**src/rtl/multicycle_ctrl.sv**
```systemverilog
// Main control FSM for the multi-cycle RV32I core.
// Sequences fetch/decode/execute/memory/writeback, drives datapath mux selects and
// enables, handshakes with memory via MemReq/mem_ready, counts retired instructions
// and traps (sticky) on illegal opcodes, illegal branch funct3 or memory timeouts.
module multicycle_ctrl #(
    parameter int MEM_TIMEOUT = 16,
    parameter int CNT_WIDTH   = 32
) (
    input  logic                 clk,
    input  logic                 rst,
    input  logic [6:0]           op,
    input  logic [2:0]           funct3,
    input  logic                 zero,
    input  logic                 lt,
    input  logic                 ltu,
    input  logic                 mem_ready,
    output logic                 MemReq,
    output logic                 MemWrite,
    output logic                 AdrSrc,
    output logic                 IRWrite,
    output logic                 PCWrite,
    output logic                 RegWrite,
    output logic [2:0]           ImmSrc,
    output logic [1:0]           ALUSrcA,
    output logic [1:0]           ALUSrcB,
    output logic [1:0]           ALUOp,
    output logic [1:0]           ResultSrc,
    output logic                 trap,
    output logic [CNT_WIDTH-1:0] instret
);

    typedef enum logic [3:0] {
        FETCH, DECODE, MEMADR, MEMRD, MEMWB, MEMWR, EXEC_R, EXEC_I,
        ALUWB, BRANCH, JAL, JALR, LUI, AUIPC, TRAP
    } state_t;

    localparam logic [6:0] OP_LOAD   = 7'b0000011;
    localparam logic [6:0] OP_STORE  = 7'b0100011;
    localparam logic [6:0] OP_R      = 7'b0110011;
    localparam logic [6:0] OP_I      = 7'b0010011;
    localparam logic [6:0] OP_BRANCH = 7'b1100011;
    localparam logic [6:0] OP_JAL    = 7'b1101111;
    localparam logic [6:0] OP_JALR   = 7'b1100111;
    localparam logic [6:0] OP_LUI    = 7'b0110111;
    localparam logic [6:0] OP_AUIPC  = 7'b0010111;

    localparam logic [2:0] IMM_I    = 3'b000;
    localparam logic [2:0] IMM_S    = 3'b001;
    localparam logic [2:0] IMM_B    = 3'b010;
    localparam logic [2:0] IMM_U    = 3'b011;
    localparam logic [2:0] IMM_JAL  = 3'b100;
    localparam logic [2:0] IMM_JALR = 3'b101;

    // Wait counter only needs to hold 0 .. MEM_TIMEOUT-1.
    localparam int WW = (MEM_TIMEOUT > 1) ? $clog2(MEM_TIMEOUT) : 1;
    localparam logic [WW-1:0] WAIT_LAST = WW'((MEM_TIMEOUT > 0) ? MEM_TIMEOUT - 1 : 0);

    state_t               state, state_n;
    logic [WW-1:0]        wait_cnt;
    logic                 trap_q;
    logic [CNT_WIDTH-1:0] cnt_q;
    logic                 timeout;
    logic                 br_taken, br_illegal;

    // A stalled memory state times out on the cycle that would reach MEM_TIMEOUT waits.
    assign timeout = (MEM_TIMEOUT != 0) && !mem_ready && (wait_cnt == WAIT_LAST);

    // Branch condition resolve from ALU flags; funct3 010/011 are not branches.
    always_comb begin
        br_taken   = 1'b0;
        br_illegal = 1'b0;
        case (funct3)
            3'b000:  br_taken = zero;
            3'b001:  br_taken = !zero;
            3'b100:  br_taken = lt;
            3'b101:  br_taken = !lt;
            3'b110:  br_taken = ltu;
            3'b111:  br_taken = !ltu;
            default: br_illegal = 1'b1;
        endcase
    end

    // State, wait counter, sticky trap and retire counter.
    always_ff @(posedge clk) begin
        if (rst) begin
            state    <= FETCH;
            wait_cnt <= '0;
            trap_q   <= 1'b0;
            cnt_q    <= '0;
        end else begin
            state <= state_n;
            if (state_n != state)
                wait_cnt <= '0;
            else if (MemReq && !mem_ready)
                wait_cnt <= wait_cnt + WW'(1);
            if (state_n == TRAP)
                trap_q <= 1'b1;
            if (state_n == FETCH && state != FETCH)
                cnt_q <= cnt_q + CNT_WIDTH'(1);
        end
    end

    // Next-state and control decode; everything held low during reset.
    always_comb begin
        state_n   = state;
        MemReq    = 1'b0;
        MemWrite  = 1'b0;
        AdrSrc    = 1'b0;
        IRWrite   = 1'b0;
        PCWrite   = 1'b0;
        RegWrite  = 1'b0;
        ImmSrc    = IMM_I;
        ALUSrcA   = 2'b00;
        ALUSrcB   = 2'b00;
        ALUOp     = 2'b00;
        ResultSrc = 2'b00;
        if (!rst) begin
            case (state)
                FETCH: begin
                    MemReq = 1'b1;
                    if (mem_ready) begin
                        IRWrite = 1'b1;
                        PCWrite = 1'b1;
                        state_n = DECODE;
                    end else if (timeout) begin
                        state_n = TRAP;
                    end
                end
                DECODE: begin
                    ALUSrcA = 2'b01;
                    ALUSrcB = 2'b01;
                    ImmSrc  = IMM_B;
                    case (op)
                        OP_LOAD, OP_STORE: state_n = MEMADR;
                        OP_R:              state_n = EXEC_R;
                        OP_I:              state_n = EXEC_I;
                        OP_BRANCH:         state_n = BRANCH;
                        OP_JAL:            state_n = JAL;
                        OP_JALR:           state_n = JALR;
                        OP_LUI:            state_n = LUI;
                        OP_AUIPC:          state_n = AUIPC;
                        default:           state_n = TRAP;
                    endcase
                end
                MEMADR: begin
                    ALUSrcA = 2'b10;
                    ALUSrcB = 2'b01;
                    ImmSrc  = (op == OP_STORE) ? IMM_S : IMM_I;
                    state_n = (op == OP_STORE) ? MEMWR : MEMRD;
                end
                MEMRD: begin
                    MemReq = 1'b1;
                    AdrSrc = 1'b1;
                    if (mem_ready)    state_n = MEMWB;
                    else if (timeout) state_n = TRAP;
                end
                MEMWB: begin
                    ResultSrc = 2'b01;
                    RegWrite  = 1'b1;
                    state_n   = FETCH;
                end
                MEMWR: begin
                    MemReq   = 1'b1;
                    MemWrite = 1'b1;
                    AdrSrc   = 1'b1;
                    if (mem_ready)    state_n = FETCH;
                    else if (timeout) state_n = TRAP;
                end
                EXEC_R: begin
                    ALUSrcA = 2'b10;
                    ALUSrcB = 2'b00;
                    ALUOp   = 2'b10;
                    state_n = ALUWB;
                end
                EXEC_I: begin
                    ALUSrcA = 2'b10;
                    ALUSrcB = 2'b01;
                    ImmSrc  = IMM_I;
                    ALUOp   = 2'b10;
                    state_n = ALUWB;
                end
                ALUWB: begin
                    ResultSrc = 2'b00;
                    RegWrite  = 1'b1;
                    state_n   = FETCH;
                end
                BRANCH: begin
                    ALUSrcA   = 2'b10;
                    ALUSrcB   = 2'b00;
                    ALUOp     = 2'b01;
                    ResultSrc = 2'b00;
                    PCWrite   = br_taken;
                    state_n   = br_illegal ? TRAP : FETCH;
                end
                JAL: begin
                    ImmSrc   = IMM_JAL;
                    ALUSrcA  = 2'b01;
                    ALUSrcB  = 2'b10;
                    RegWrite = 1'b1;
                    PCWrite  = 1'b1;
                    state_n  = FETCH;
                end
                JALR: begin
                    ImmSrc   = IMM_JALR;
                    ALUSrcA  = 2'b10;
                    ALUSrcB  = 2'b01;
                    PCWrite  = 1'b1;
                    RegWrite = 1'b1;
                    state_n  = FETCH;
                end
                LUI: begin
                    ImmSrc    = IMM_U;
                    ResultSrc = 2'b11;
                    RegWrite  = 1'b1;
                    state_n   = FETCH;
                end
                AUIPC: begin
                    ImmSrc    = IMM_U;
                    ALUSrcA   = 2'b01;
                    ALUSrcB   = 2'b01;
                    ResultSrc = 2'b10;
                    RegWrite  = 1'b1;
                    state_n   = FETCH;
                end
                TRAP:    state_n = TRAP;
                default: state_n = TRAP;
            endcase
        end
    end

    assign trap    = trap_q & ~rst;
    assign instret = rst ? '0 : cnt_q;

endmodule
```
**config.mk**
```make
export PLATFORM = ihp-sg13g2
export DESIGN_NAME = multicycle_ctrl
export DESIGN_NICKNAME = d
export VERILOG_FILES = /design/src/rtl/multicycle_ctrl.sv
export SDC_FILE = /design/constraint.sdc
export NUM_CORES = 1
export LEC_CHECK = 0
export BUFFER_PORTS_ARGS = -buffer_cell sg13g2_buf_1
export CAP_MARGIN = 20
export CORE_UTILIZATION = 41
export CTS_CLUSTER_DIAMETER = 40
export CTS_CLUSTER_SIZE = 4
export DETAILED_ROUTE_END_ITERATION = 7
export PLACE_DENSITY = 0.72
export SLEW_MARGIN = 40
export SYNTH_ARGS = -nofsm -noshare
export SYNTH_HDL_FRONTEND = slang
export SYNTH_SLANG_ARGS = --single-unit
```
**constraint.sdc**
```tcl
create_clock -name clk -period 1.8 [get_ports clk]
set_input_delay 0.36 -clock clk [delete_from_list [all_inputs] [get_ports clk]]
set_output_delay 0.36 -clock clk [all_outputs]
set_load 0.02 [all_outputs]
```
**ihp-sg13g2_excerpts/config.mk**
```make
# From ihp-sg13g2/config.mk (excerpt)
# A value set with ?= is a default, which the design's own settings replace.
export DONT_USE_CELLS += \
sg13g2_lgcp_1 \
sg13g2_sighold \
sg13g2_slgcp_1 \
sg13g2_dfrbp_2
export MIN_ROUTING_LAYER    ?= Metal2
export MAX_ROUTING_LAYER    ?= Metal5
```
**ihp-sg13g2_excerpts/tech.lef**
```lef
# From ihp-sg13g2/lef/sg13g2_tech.lef (excerpt)
LAYER Metal1
  TYPE ROUTING ;
  DIRECTION HORIZONTAL ;
  PITCH 0.42 ;
  WIDTH 0.16 ;
END Metal1
LAYER Metal2
  TYPE ROUTING ;
  DIRECTION VERTICAL ;
  PITCH 0.48 ;
  WIDTH 0.20 ;
END Metal2
LAYER Metal3
  TYPE ROUTING ;
  DIRECTION HORIZONTAL ;
  PITCH 0.42 ;
  WIDTH 0.20 ;
END Metal3
LAYER Metal4
  TYPE ROUTING ;
  DIRECTION VERTICAL ;
  PITCH 0.48 ;
  WIDTH 0.20 ;
END Metal4
LAYER Metal5
  TYPE ROUTING ;
  DIRECTION HORIZONTAL ;
  PITCH 0.42 ;
  WIDTH 0.20 ;
END Metal5
# From ihp-sg13g2/lef/sg13g2_stdcell.lef (excerpt)
SITE CoreSite
  CLASS CORE ;
  SIZE 0.48 BY 3.78 ;
END CoreSite
```
**ihp-sg13g2_excerpts/setRC.tcl**
```tcl
# From ihp-sg13g2/setRC.tcl (excerpt)
# kohm/um and pF/um, for estimates until the routed wires are extracted.
set_layer_rc -layer Metal2 -resistance 2.53519E-03 -capacitance 1.69121E-04
set_layer_rc -layer Metal3 -resistance 1.54329E-03 -capacitance 1.82832E-04
set_layer_rc -layer Metal4 -resistance 6.31424E-04 -capacitance 1.66454E-04
set_layer_rc -layer Metal5 -resistance 6.84051E-04 -capacitance 8.57431E-05
set_wire_rc -signal -resistance 2.07259E-03 -capacitance 1.73072E-04
set_wire_rc -clock -resistance 2.48603E-03 -capacitance 1.44812E-04
```
**ihp-sg13g2_excerpts/cells.lib**
```liberty
/* Parts of the Liberty data used for synthesis and timing (excerpt, values as in the source).
   Cells: for some kinds of gate, the type with the most total area after synthesis (run 1). It also
   covers part of the worst setup path after synthesis (run 1). Delay tables are given for some arcs
   of that path, cut to the rows and columns near its slews and loads. Of an arc's conditions, only
   those that set its delay on the path are kept. Further tables are examples, with their first few
   index points only. Everything else is left out. */
/* ihp-sg13g2/lib/sg13g2_stdcell_typ_1p20V_25C.lib */
library (sg13g2_stdcell_typ_1p20V_25C) {
  delay_model : table_lookup;
  capacitive_load_unit (1,pf);
  leakage_power_unit : "1pW";
  time_unit : "1ns";
  voltage_unit : "1V";
  input_threshold_pct_fall : 50;
  input_threshold_pct_rise : 50;
  nom_temperature : 25;
  nom_voltage : 1.2;
  output_threshold_pct_fall : 50;
  output_threshold_pct_rise : 50;
  slew_lower_threshold_pct_fall : 20;
  slew_lower_threshold_pct_rise : 20;
  slew_upper_threshold_pct_fall : 80;
  slew_upper_threshold_pct_rise : 80;
  operating_conditions (sg13g2_stdcell_typ_1p20V_25C) {
    process : 1;
    temperature : 25;
    voltage : 1.2;
  }
  power_lut_template (POWER_7x7ds1) {
    variable_1 : input_transition_time;
    variable_2 : total_output_net_capacitance;
  }
  lu_table_template (TIMING_DELAY_7x7ds1) {
    variable_1 : input_net_transition;
    variable_2 : total_output_net_capacitance;
  }
  power_lut_template (passive_POWER_7x1ds1) {
    variable_1 : input_transition_time;
  }
  cell (sg13g2_a221oi_1) {
    area : 14.5152;
    pin (Y) {
      direction : "output";
      function : "!((A1*A2)+(B1*B2)+C1)";
      timing () {
        related_pin : "A1";
        timing_sense : negative_unate;
        timing_type : combinational;
        when : "(A2 * B1 * !B2 * !C1)";
        cell_rise (TIMING_DELAY_7x7ds1) {
          index_1 ("0.0966, 0.174, 0.3294");
          index_2 ("0.001, 0.0234");
          values ( \
            "0.135137, 0.3378", \
            "0.154811, 0.360753", \
            "0.183059, 0.401952" \
          );
        }
      }
    }
    pin (A1) {
      direction : "input";
      capacitance : 0.00296655;
      rise_capacitance : 0.00294125;
      fall_capacitance : 0.00299185;
    }
    pin (A2) {
      direction : "input";
      capacitance : 0.00300247;
      rise_capacitance : 0.00305076;
      fall_capacitance : 0.00295419;
    }
    pin (B1) {
      direction : "input";
      capacitance : 0.00292453;
      rise_capacitance : 0.00291621;
      fall_capacitance : 0.00293285;
    }
    pin (B2) {
      direction : "input";
      capacitance : 0.00302059;
      rise_capacitance : 0.00308525;
      fall_capacitance : 0.00295594;
    }
    pin (C1) {
      direction : "input";
      capacitance : 0.0028559;
      rise_capacitance : 0.00293337;
      fall_capacitance : 0.00277843;
    }
  }
  cell (sg13g2_and2_1) {
    area : 9.072;
    pin (X) {
      direction : "output";
      function : "(A*B)";
      timing () {
        related_pin : "B";
        timing_sense : positive_unate;
        timing_type : combinational;
        cell_rise (TIMING_DELAY_7x7ds1) {
          index_1 ("0.0186, 0.0966, 0.174, 0.3294");
          index_2 ("0.001, 0.0234, 0.039");
          values ( \
            "0.0708644, 0.139707, 0.183297", \
            "0.101782, 0.171414, 0.21506", \
            "0.12286, 0.19369, 0.237393", \
            "0.153264, 0.226618, 0.270243" \
          );
        }
      }
    }
    pin (A) {
      direction : "input";
      capacitance : 0.00254256;
      rise_capacitance : 0.00254437;
      fall_capacitance : 0.00254074;
    }
    pin (B) {
      direction : "input";
      capacitance : 0.00253612;
      rise_capacitance : 0.0025895;
      fall_capacitance : 0.00248274;
    }
  }
  cell (sg13g2_buf_16) {
    area : 45.36;
    pin (X) {
      direction : "output";
      function : "A";
      timing () {
        related_pin : "A";
        timing_sense : positive_unate;
        timing_type : combinational;
        cell_rise (TIMING_DELAY_7x7ds1) {
          index_1 ("0.0186, 0.0966, 0.174");
          index_2 ("0.001, 0.3744");
          values ( \
            "0.0559696, 0.129942", \
            "0.09361, 0.168776", \
            "0.118026, 0.195208" \
          );
        }
      }
    }
    pin (A) {
      direction : "input";
      capacitance : 0.0170499;
      rise_capacitance : 0.0173358;
      fall_capacitance : 0.016764;
    }
  }
  cell (sg13g2_dfrbpq_1) {
    area : 48.9888;
    cell_leakage_power : 510.516;
    pin (Q) {
      direction : "output";
      function : "IQ";
    }
    pin (CLK) {
      direction : "input";
      capacitance : 0.00276968;
      rise_capacitance : 0.00296935;
      fall_capacitance : 0.00253673;
      internal_power () {
        rise_power (passive_POWER_7x1ds1) {
          index_1 ("0.0186, 0.0966, 0.174");
          values ( \
            "0.0110468, 0.0106605, 0.0106869" \
          );
        }
      }
    }
    pin (D) {
      direction : "input";
      capacitance : 0.00141962;
      rise_capacitance : 0.00140953;
      fall_capacitance : 0.00142972;
    }
    pin (RESET_B) {
      direction : "input";
      capacitance : 0.00508666;
      rise_capacitance : 0.00509659;
      fall_capacitance : 0.00507838;
    }
    ff (IQ,IQN) {
      clear : "RESET_B'";
      clocked_on : "CLK";
      next_state : "D";
    }
  }
  cell (sg13g2_mux2_1) {
    area : 18.144;
    cell_leakage_power : 246.339;
    pin (X) {
      direction : "output";
      function : "(!S*A0)+(S*A1)";
      timing () {
        related_pin : "S";
        timing_sense : negative_unate;
        timing_type : combinational;
        when : "(A0 * !A1)";
        cell_rise (TIMING_DELAY_7x7ds1) {
          index_1 ("0.0186, 0.0966, 0.174");
          index_2 ("0.001, 0.0234");
          values ( \
            "0.115562, 0.184804", \
            "0.148863, 0.218209", \
            "0.169573, 0.238893" \
          );
        }
      }
    }
    pin (A0) {
      direction : "input";
      capacitance : 0.00278055;
      rise_capacitance : 0.00282301;
      fall_capacitance : 0.00273808;
    }
    pin (A1) {
      direction : "input";
      capacitance : 0.00288461;
      rise_capacitance : 0.0029269;
      fall_capacitance : 0.00284232;
    }
    pin (S) {
      direction : "input";
      capacitance : 0.00505031;
      rise_capacitance : 0.00509659;
      fall_capacitance : 0.00500403;
    }
  }
  cell (sg13g2_nand2_1) {
    area : 7.2576;
    cell_leakage_power : 81.2456;
    pin (Y) {
      direction : "output";
      function : "!(A*B)";
    }
    pin (A) {
      direction : "input";
      capacitance : 0.00288593;
      rise_capacitance : 0.00292764;
      fall_capacitance : 0.00284422;
    }
    pin (B) {
      direction : "input";
      capacitance : 0.00297812;
      rise_capacitance : 0.00309603;
      fall_capacitance : 0.0028602;
    }
  }
  cell (sg13g2_nand3_1) {
    area : 9.072;
    pin (Y) {
      direction : "output";
      function : "!(A*B*C)";
      timing () {
        related_pin : "C";
        timing_sense : negative_unate;
        timing_type : combinational;
        cell_fall (TIMING_DELAY_7x7ds1) {
          index_1 ("0.0186, 0.0966, 0.174");
          index_2 ("0.001, 0.0234");
          values ( \
            "0.0571511, 0.192513", \
            "0.0828929, 0.223763", \
            "0.099889, 0.250183" \
          );
        }
      }
    }
    pin (A) {
      direction : "input";
      capacitance : 0.00287977;
      rise_capacitance : 0.00291574;
      fall_capacitance : 0.0028438;
    }
    pin (B) {
      direction : "input";
      capacitance : 0.00300949;
      rise_capacitance : 0.00311491;
      fall_capacitance : 0.00290407;
    }
    pin (C) {
      direction : "input";
      capacitance : 0.00297917;
      rise_capacitance : 0.00310025;
      fall_capacitance : 0.00285809;
    }
  }
  cell (sg13g2_nand3b_1) {
    area : 12.7008;
    pin (Y) {
      direction : "output";
      function : "!(!A_N*B*C)";
      timing () {
        related_pin : "A_N";
        timing_sense : positive_unate;
        timing_type : combinational;
        cell_fall (TIMING_DELAY_7x7ds1) {
          index_1 ("0.0186, 0.0966, 0.174, 0.3294");
          index_2 ("0.001, 0.0234, 0.039");
          values ( \
            "0.0761481, 0.214057, 0.307378", \
            "0.107709, 0.245637, 0.339225", \
            "0.127132, 0.265134, 0.35891", \
            "0.155041, 0.292877, 0.386609" \
          );
        }
      }
    }
    pin (A_N) {
      direction : "input";
      capacitance : 0.00222256;
      rise_capacitance : 0.00225252;
      fall_capacitance : 0.00219259;
    }
    pin (B) {
      direction : "input";
      capacitance : 0.00297309;
      rise_capacitance : 0.00307879;
      fall_capacitance : 0.00286738;
    }
    pin (C) {
      direction : "input";
      capacitance : 0.00298984;
      rise_capacitance : 0.00311115;
      fall_capacitance : 0.00286853;
    }
  }
  cell (sg13g2_nor2_1) {
    area : 7.2576;
    cell_leakage_power : 82.9235;
    pin (Y) {
      direction : "output";
      function : "!(A+B)";
      internal_power () {
        related_pin : "B";
        rise_power (POWER_7x7ds1) {
          index_1 ("0.0186, 0.0966, 0.174");
          index_2 ("0.001, 0.0234, 0.039");
          values ( \
            "0.00214703, 0.00254861, 0.00255102", \
            "0.00206685, 0.00230515, 0.00233929", \
            "0.00221496, 0.00228389, 0.00230219" \
          );
        }
      }
    }
    pin (A) {
      direction : "input";
      capacitance : 0.00304068;
      rise_capacitance : 0.00301218;
      fall_capacitance : 0.00306918;
    }
    pin (B) {
      direction : "input";
      capacitance : 0.00291906;
      rise_capacitance : 0.00299277;
      fall_capacitance : 0.00284534;
    }
  }
}
```
### Yosys cells after proc, flatten, opt, wreduce, memory -nomap -nowiden

Index checks and enable logic that the tools add are counted.

* $add $sub $neg: 2
* equality and inequality tests: 30
* muxes and demuxes: 35
* bitwise operators: 2
* reductions and logical operators: 23

Operators by type and width (number)
* $pmux 4 s8: 2
* $add 32x1->32 const B: 1
* $eq 4x4->1 const B: 8
* $mux 32: 1
* $mux 4: 6
* $eq 7x6->1 const B: 3
* $eq 7x7->1 const B: 3
* $eq 4x3->1 const B: 4
* $pmux 3 s5: 1
* $eq 7x5->1 const B: 2
* $mux 1: 13
* $eq 3x3->1 const B: 4
* $pmux 2 s2: 3
* $reduce_or 2->1: 6
* $reduce_or 6->1: 2
* $reduce_or 5->1: 2
* $eq 4x2->1 const B: 2
* $logic_not 4->1: 2
* $mux 2: 4
* $eq 7x2->1 const B: 1
* $mux 3: 2
* $pmux 1 s6: 1
* $pmux 2 s3: 1
* $reduce_or 3->1: 2
* 11 further kinds: 16

* register bits after elaboration: 41
* input port bits: 16
* output and inout bits: 50
* logic and storage cells: 96

### Logic depth before layout (Yosys ltp)

Gate-level depths: netlist (run 1).

* depth after elaboration: 8
* gate-level depth with buffers: 13

### Least setup slack after synthesis (run 1)

Ideal clock, no wire load.

* path type: input port to flip-flop
* start: input port op[3]
* end: register cnt_q[2]
* setup time: 0.121 ns
* data arrival time: 1.663 ns
* data required time: 1.679 ns
* setup slack: 0.016 ns
* cell stages on the path: 10
* path buffers: 2
* cells stage by stage: nand3b_1 nand3b_1 a221oi_1 nand4_1 a22oi_1 and2_1 buf_8 buf_16 nand3_1 mux2_1

* cells in the longest elaborated chain, start to end: 7
* elaborated cells between the ends (all ways): 16

Ends and longest elaborated chain
* start, declared: line 11 `input logic [6:0] op,`
* $eq 7x6->1 or $eq 7x2->1 (tied branches): line 133, 149
* $reduce_or 2->1: line 133 `case (op)`
* $pmux 4 s8: line 133
* $pmux 4 s8 *: line 118 `case (state)`
* $mux 4 *: line 117 `if (!rst) begin`
* $logic_not 4->1 *: line 98 `if (state_n == FETCH && state != FETCH)`
* $logic_and 1x1->1 *: line 98
* end signal, assigned: line 99 `cnt_q <= cnt_q + CNT_WIDTH'(1);`
* end, declared: line 61 `logic [CNT_WIDTH-1:0] cnt_q;`

Mark *: on every way between the ends. The rest lies on a longest branch, timed or not.
A chain may end at the register's enable or synchronous reset.

### Worst setup path after layout (run 1)

* start: input port op[3]
* end: register cnt_q[12]

The elaborated chain is that of the path after synthesis.

### Cells and area after synthesis (run 1), for the excerpt's cell types

Instances and area
* dfrbpq_1: number 41, total area 2008.5 µm²
* nor2_1: number 65, total area 471.7 µm²
* mux2_1: number 23, total area 417.3 µm²
* nand2_1: number 29, total area 210.5 µm²
* nand3_1: number 17, total area 154.2 µm²
* and2_1: number 15, total area 136.1 µm²
* nand3b_1: number 5, total area 63.5 µm²
* a221oi_1: number 4, total area 58.1 µm²
* buf_16: number 1, total area 45.4 µm²
* other types (25): number 197, total area 1993.9 µm²
* all cells: number 397, total area 5559.2 µm²

### Cell delays on the worst setup path before layout (run 1)

Ideal clock, no wire load.

* path type: input port to flip-flop
* input arrival: 0.3600 ns

Arc by arc
* nand3b_1: timing arc A_N -> Y, edge in and out fall -> fall, input slew 0.0000 ns, fanout 4, output load 0.0104 pF, cell delay 0.1266 ns
* nand3b_1: timing arc A_N -> Y, edge in and out fall -> fall, input slew 0.1115 ns, fanout 3, output load 0.0085 pF, cell delay 0.1575 ns
* a221oi_1: timing arc A1 -> Y, edge in and out fall -> rise, input slew 0.1000 ns, fanout 3, output load 0.0088 pF, cell delay 0.2068 ns
* nand4_1: timing arc C -> Y, edge in and out rise -> fall, input slew 0.1786 ns, fanout 2, output load 0.0057 pF, cell delay 0.1640 ns
* a22oi_1: timing arc B1 -> Y, edge in and out fall -> rise, input slew 0.1121 ns, fanout 3, output load 0.0088 pF, cell delay 0.1407 ns
* and2_1: timing arc B -> X, edge in and out rise -> rise, input slew 0.1232 ns, fanout 1, output load 0.0087 pF, cell delay 0.1331 ns
* buf_8: timing arc A -> X, edge in and out rise -> rise, input slew 0.0504 ns, fanout 5, output load 0.0296 pF, cell delay 0.0826 ns
* buf_16: timing arc A -> X, edge in and out rise -> rise, input slew 0.0296 ns, fanout 10, output load 0.0322 pF, cell delay 0.0674 ns
* nand3_1: timing arc C -> Y, edge in and out rise -> fall, input slew 0.0225 ns, fanout 1, output load 0.0050 pF, cell delay 0.0827 ns
* mux2_1: timing arc S -> X, edge in and out fall -> rise, input slew 0.0763 ns, fanout 1, output load 0.0014 pF, cell delay 0.1415 ns

* data arrival time: 1.6630 ns
* data required time: 1.6795 ns
* setup slack: 0.0165 ns

==> results of run 1 <==
synthesized netlist by cell type (14+ instances only):
library cell,instances
and2_1,15
nand4_1,16
nand3_1,17
nor2b_1,29
o21ai_1,21
nor2_1,65
dfrbpq_1,41
buf_1,14
inv_1,14
a21oi_1,16
nand2b_1,18
mux2_1,23
nand2_1,29
cells by family after synthesis:
group	count (synthesis)	synth area share, %
compound gates	49	8.777
simple gates	224	35.84
mux	23	7.507
xor+xnor	15	3.917
buf+inv	44	7.703
other cells	1	0.1306
flops	41	36.13
metal layers:
layer / track usage, % / up-vias
Metal5: 0 / -
Metal4: 0.2563 / 0
Metal3: 10.04 / 70
Metal2: 18.79 / 1330
Metal1: - / 1683
area by class of cell:
type | instances | area, sq um | share of cell area [%]
sequential | 41 | 2016 | 29.45
timing repair buffer | 146 | 1123 | 16.41
inverter | 16 | 90.72 | 1.326
tie | 41 | 297.6 | 4.348
clock buffer | 9 | 130.6 | 1.909
clock inverter | 7 | 38.10 | 0.5567
multi-input combinational | 311 | 3148 | 46.00
per-stage QoR:
step | total power, mW | area [sq um]
floorplan | 1.469 | 5850
global placement | 1.531 | 6584
detailed placement | 1.536 | 6584
CTS | 1.950 | 6760
global route | 2.030 | 6844
finish | 1.945 | 6844
tightest hold or removal path, cell delays in order, from the launching register on:
cell and delay, ns:
dfrbpq_1 0.20, o21ai_1 0.05, a21oi_1 0.05
flip-flops by register name (all words and copies together), names as in the netlist:
| signal | count |
|---|---|
| trap_q | 1 |
| wait_cnt | 4 |
| state | 4 |
| cnt_q | 32 |
worst paths after layout:
| kind | depth (start not counted) | slack, ns | start | end |
|---|---|---|---|---|
| setup / recovery | 10 | 0.07 | op[3] | cnt_q[12] |
| setup reg to reg | 9 | 0.13 | state[3] | cnt_q[19] |
| hold reg to reg | 2 | 0.34 | cnt_q[29] | cnt_q[29] |
| hold / removal | 2 | 0.34 | cnt_q[29] | cnt_q[29] |
power by group:
| part | internal [mW] | switching, mW |
|---|---|---|
| registers | 1.25 | 0.0108 |
| logic | 0.112 | 0.165 |
| clock network | 0.195 | 0.216 |
| total | 1.55 | 0.391 |
timing repair:
action,CTS,global route
setup buffers,0,5
pin swaps,0,13
gates resized for setup,1,16
endpoints found under the setup margin,2,36
==> flow_summary_export.csv, run 1 <==
group,metric,value,unit
worst_setup_path,crit_type,"in -> reg",
drt,drtIter0Drc,190,
global_routing,grt_pass1_vias,3124,
clock_tree,cts_root_buf,"buf_4",
sta,setup_tns,0,ns
status,status,"completed",
sta,final.setup_skew,0.004484,ns
drt,wl_per_cell,20.14,um
logic_synthesis,synth_flop_cell,"dfrbpq_1",
sta,holdWs,0.3396,ns
drt,drt_wl_total,11.50,mm
power,ir_drop,3198,uV
worst_setup_path,cp_max_fo,7,
final_layout,diodes,0,
final_layout,layout_common_cells,"buf_1 (131), nor2_1 (64), tiehi (41)",
global_routing,grt_use_total,6.990,%
logic_synthesis,yosys_warnings,1,
worst_setup_path,critPathRequiredTime,1.91,ns
hold_path,hold_class,"reg -> reg",
final_layout,finalNetCount,582,
floorplanning,die_y,151.4,um
worst_setup_path,cp_top_family,"simple AND/OR/NAND/NOR gates",
clock_tree,clkTransAtPathRegs,0.04,ns
placement,dp_cells,550,
clock_tree,clk_latency,0.23,ns
sta,drv_fanout,0,
drt,wl_metal2,6.608,mm
placement,gp_congestion,0.5047,
logic_synthesis,ys_types,34,
worst_setup_path,arrival,1.85,ns
global_routing,antenna_found_initial,0,
worst_setup_path,cp-start-kind,"primary input",
drt,dr.pass1.iters,4,
clock_tree,cts_made_buffers,9,
sta,hold_viol,0,
sta,worst_slack,0.06643,ns
floorplanning,rows,30,
placement,io_buffers,65,
clock_tree,clk_path_buf_depth,2,
drt,route.detailed.drc,0,
logic_synthesis,yosysTopAreaCell,"dfrbpq_1",
logic_synthesis,ys_top_cells_by_area,"dfrbpq_1 (36%), nor2_1 (8.5%), mux2_1 (7.5%), nor2b_1 (4.7%), nand2_1 (3.8%)",
drt,vias,3083,
worst_setup_path,cp-end-kind,"flip-flop",
floorplanning,n_tap_cell,0,
floorplanning,initial_core_util,42.20,%
worst_setup_path,cp_slowest_stage_delay,0.27,ns
sta,finalSetupViolCount,0,
final_layout,n_fill_cell,777,
final_layout,mostFrequentLayoutCell,"buf_1",
final_layout,synthToLayoutAreaGrowth,23.11,%
drt,antenna_left,0,
worst_setup_path,crit_chain,"buf_1 > nand3b_1 > nand3b_1 > a221oi_1 > nand4_1 > a22oi_1 > and2_2 > buf_8 > nand4_1 > mux2_1",
floorplanning,core_area,13170,sq um
drt,metal3WireLength,4.447,mm
global_routing,grt_overflow,0,
sta,fmax,0.5768,GHz
drt,metal4_length,443,um
floorplanning,ios,66,
global_routing,grt_max_degree,9,
logic_synthesis,synthCells,397,
clock_tree,numClockSinks,41,
floorplanning,die_width,151.4,um
logic_synthesis,synth_top_cell_area_share,36.13,%
power,power_per_cell_area,284.2,nW/um^2
placement,place_ws,-0.1885,ns
worst_setup_path,crit_slowest_cell,"a221oi_1",
clock_tree,cts_htree_levels,3,
logic_synthesis,yosysSeqAreaShare,36.13,%
final_layout,drive_gt1_share,6.830,%
floorplanning,dieArea,22940,sq um
clock_tree,postCtsHoldBufs,0,
clock_tree,cts_tree,"done",
run,maxCapViolations,0,
drt,viasPerCell,5.399,
sta,finalMaxSlewViolations,0,
logic_synthesis,avgSynthCellArea,14.00,sq um
sta,relSlewSlack,88.41,%
global_routing,grt_pass1_wl,19.06,mm
worst_setup_path,worstPathBufferInverterCount,2,
final_layout,finish.utilization,51.96,%
logic_synthesis,ys_ff_latch,41,
sta,finalWorstPathRequiredPeriod,1.734,ns
drt,maxUsedRoutingLayer,"Metal4",
sta,finalCritPeriodShare,96.31,%
logic_synthesis,syn_area,5559,sq um
sta,worstMarginPinSlew,0.2905,ns
final_layout,instances_no_fill,571,
power,p_leak,422.2,nW
placement,dp_hpwl,9.389,mm
Note: power is estimated with default switching activity, not from simulation.
==> run 2, diff against run 1 <==
PLACE_DENSITY = 0.7   (was 0.72)
clock period = 2.05 ns   (was 1.8 ns; I/O delays follow)
==> run 2 against run 1 <==
Compared with the run above: clock skew shrank 0.00066 ns; critical path type is now reg -> reg; clock power is 12% lower; final cell count is 6.5% lower; critical path depth stayed put; combinational power is 19% lower.
==> flow_summary_export.csv, run 2 (synthesis results as in run 1) <==
group,metric,value,unit
worst_setup_path,cp-end-kind,"flip-flop",
final_layout,diodes,0,
placement,place_area,6314,sq um
global_routing,grt_pass1_wl,18.99,mm
final_layout,largest_reg_flops,32,
drt,dr.pass1.iters,4,
floorplanning,rows,30,
global_routing,grt_overflow,0,
placement,gp_congestion,0.5236,
floorplanning,core_area,13170,sq um
floorplanning,n_tap_cell,0,
power,ir_drop,2400,uV
clock_tree,cts_root_buf,"buf_4",
final_layout,design_area,6497,sq um
sta,worstMarginPinSlew,0.2946,ns
clock_tree,cts_htree_levels,3,
global_routing,grt_max_degree,9,
floorplanning,die_y,151.4,um
clock_tree,clk_path_buf_depth,2,
floorplanning,initial_core_util,42.20,%
worst_setup_path,crit_type,"reg -> reg",
status,status,"completed",
worst_setup_path,critPathRequiredTime,2.16,ns
floorplanning,dieArea,22940,sq um
placement,io_buffers,65,
drt,vias,2930,
worst_setup_path,cp_top_family,"simple AND/OR/NAND/NOR gates",
global_routing,grt_pass1_vias,3048,
drt,metal4_length,280,um
clock_tree,numClockSinks,41,
power,power.total,1.689,mW
final_layout,drive_gt1_share,2.996,%
drt,wl_metal2,6.670,mm
sta,finalWorstPathRequiredPeriod,1.875,ns
clock_tree,postCtsHoldBufs,0,
clock_tree,cts_tree,"done",
floorplanning,die_width,151.4,um
power,p_leak,430.0,nW
drt,viasPerCell,5.487,
hold_path,hold_class,"reg -> reg",
worst_setup_path,cp-start-kind,"flip-flop",
clock_tree,cts_made_buffers,9,
final_layout,synthToLayoutAreaGrowth,16.87,%
worst_setup_path,crit_chain,"buf_1 > nand2_1 > nor4_1 > a221oi_1 > o21ai_1 > a21oi_1 > and3_1 > buf_1 > nand2_1 > mux2_1",
worst_setup_path,arrival,1.99,ns
drt,route.detailed.drc,0,
final_layout,finalNetCount,545,
drt,drt_wl_total,11.39,mm
sta,finalMaxSlewViolations,0,
clock_tree,clk_latency,0.23,ns
worst_setup_path,cp_max_fo,8,
placement,dp_hpwl,9.387,mm
sta,finalCritPeriodShare,91.45,%
final_layout,mostFrequentLayoutCell,"buf_1",
sta,relSlewSlack,88.25,%
worst_setup_path,cp_slowest_stage_delay,0.29,ns
drt,antenna_left,0,
floorplanning,ios,66,
sta,finalSetupViolCount,0,
power,power_per_cell_area,260.0,nW/um^2
final_layout,top_regs,"cnt_q: 32 flops, state: 4 flops, wait_cnt: 4 flops",
sta,drv_fanout,0,
sta,final.setup_skew,0.003828,ns
worst_setup_path,crit_slowest_cell,"nor4_1",
global_routing,grt_use_total,6.995,%
worst_setup_path,worstPathBufferInverterCount,2,
drt,drtIter0Drc,238,
sta,hold_viol,0,
final_layout,layout_common_cells,"buf_1 (107), nor2_1 (65), dfrbpq_1 (41), tiehi (41)",
global_routing,antenna_found_initial,0,
sta,fmax,0.5334,GHz
clock_tree,clkTransAtPathRegs,0.05,ns
drt,metal3WireLength,4.436,mm
sta,rsz0062_at_grt,"no",
drt,wl_per_cell,21.32,um
run,maxCapViolations,0,
final_layout,largest-register,"cnt_q",
## run 2: cell count changes in the layout (fill, tap and decap cells not counted), moves of 4 or more
cell      change
buf_1        -24
buf_2         -9
buf_4         -4
dfrbpq_1      +4
dfrbpq_2      -4
## run 2: through the flow
step / instances / TNS (ns) / hold slack [ns] / utilization (%) / setup slack [ns]
global placement: 517 / 0 / 0.3202 / 47.93 / 0.06913
global route: 534 / 0 / 0.3606 / 49.33 / 0.008059
CTS: 533 / 0 / 0.3417 / 49.21 / 0.1473
detailed placement: 517 / -0.009706 / 0.3264 / 47.93 / -0.006910
floorplan: 437 / 0 / 0.2965 / - / 0.2165
finish: 534 / 0 / 0.3427 / 49.33 / 0.1753
## run 2: path summary, 6_finish.rpt
path	startpoint	end	slack, ns	cells after the start
hold / removal	cnt_q[13]	cnt_q[13]	0.34	2
hold reg to reg	cnt_q[13]	cnt_q[13]	0.34	2
setup / recovery	state[0]	cnt_q[22]	0.18	10
setup reg to reg	state[0]	cnt_q[22]	0.18	10
## run 2: layer usage
layer	global-route usage, %	share of wire (%)	up-vias
Metal5	0	0	-
Metal4	0.2169	2.5	0
Metal3	9.767	39	61
Metal2	19.20	59	1266
Metal1	-	-	1603
## run 2: what timing repair did
item | 4_1_cts | 5_1_grt
setup endpoints to repair | 0 | 8
setup buffers | 0 | 1
resized for setup | 0 | 1
## run 2: layout make-up
| type | count | area, sq um |
|---|---|---|
| tie cells | 41 | 297.6 |
| multi-input cells | 311 | 3123 |
| clock buffers | 9 | 130.6 |
| flip-flops and latches | 41 | 2009 |
| fillers | 834 | 6675 |
| clock inverters | 7 | 38.10 |
| repair buffers | 109 | 809.2 |
| inverters | 16 | 90.72 |
## run 2: where the power goes
group	switching, mW	internal (mW)
sequential	0.0102	1.09
clock	0.191	0.172
combinational	0.140	0.0835
total	0.341	1.35
## run 2: worst min-delay path: stages, from the launching register on
cell,delay (ns)
dfrbpq_1,0.20
o21ai_1,0.05
a21oi_1,0.05
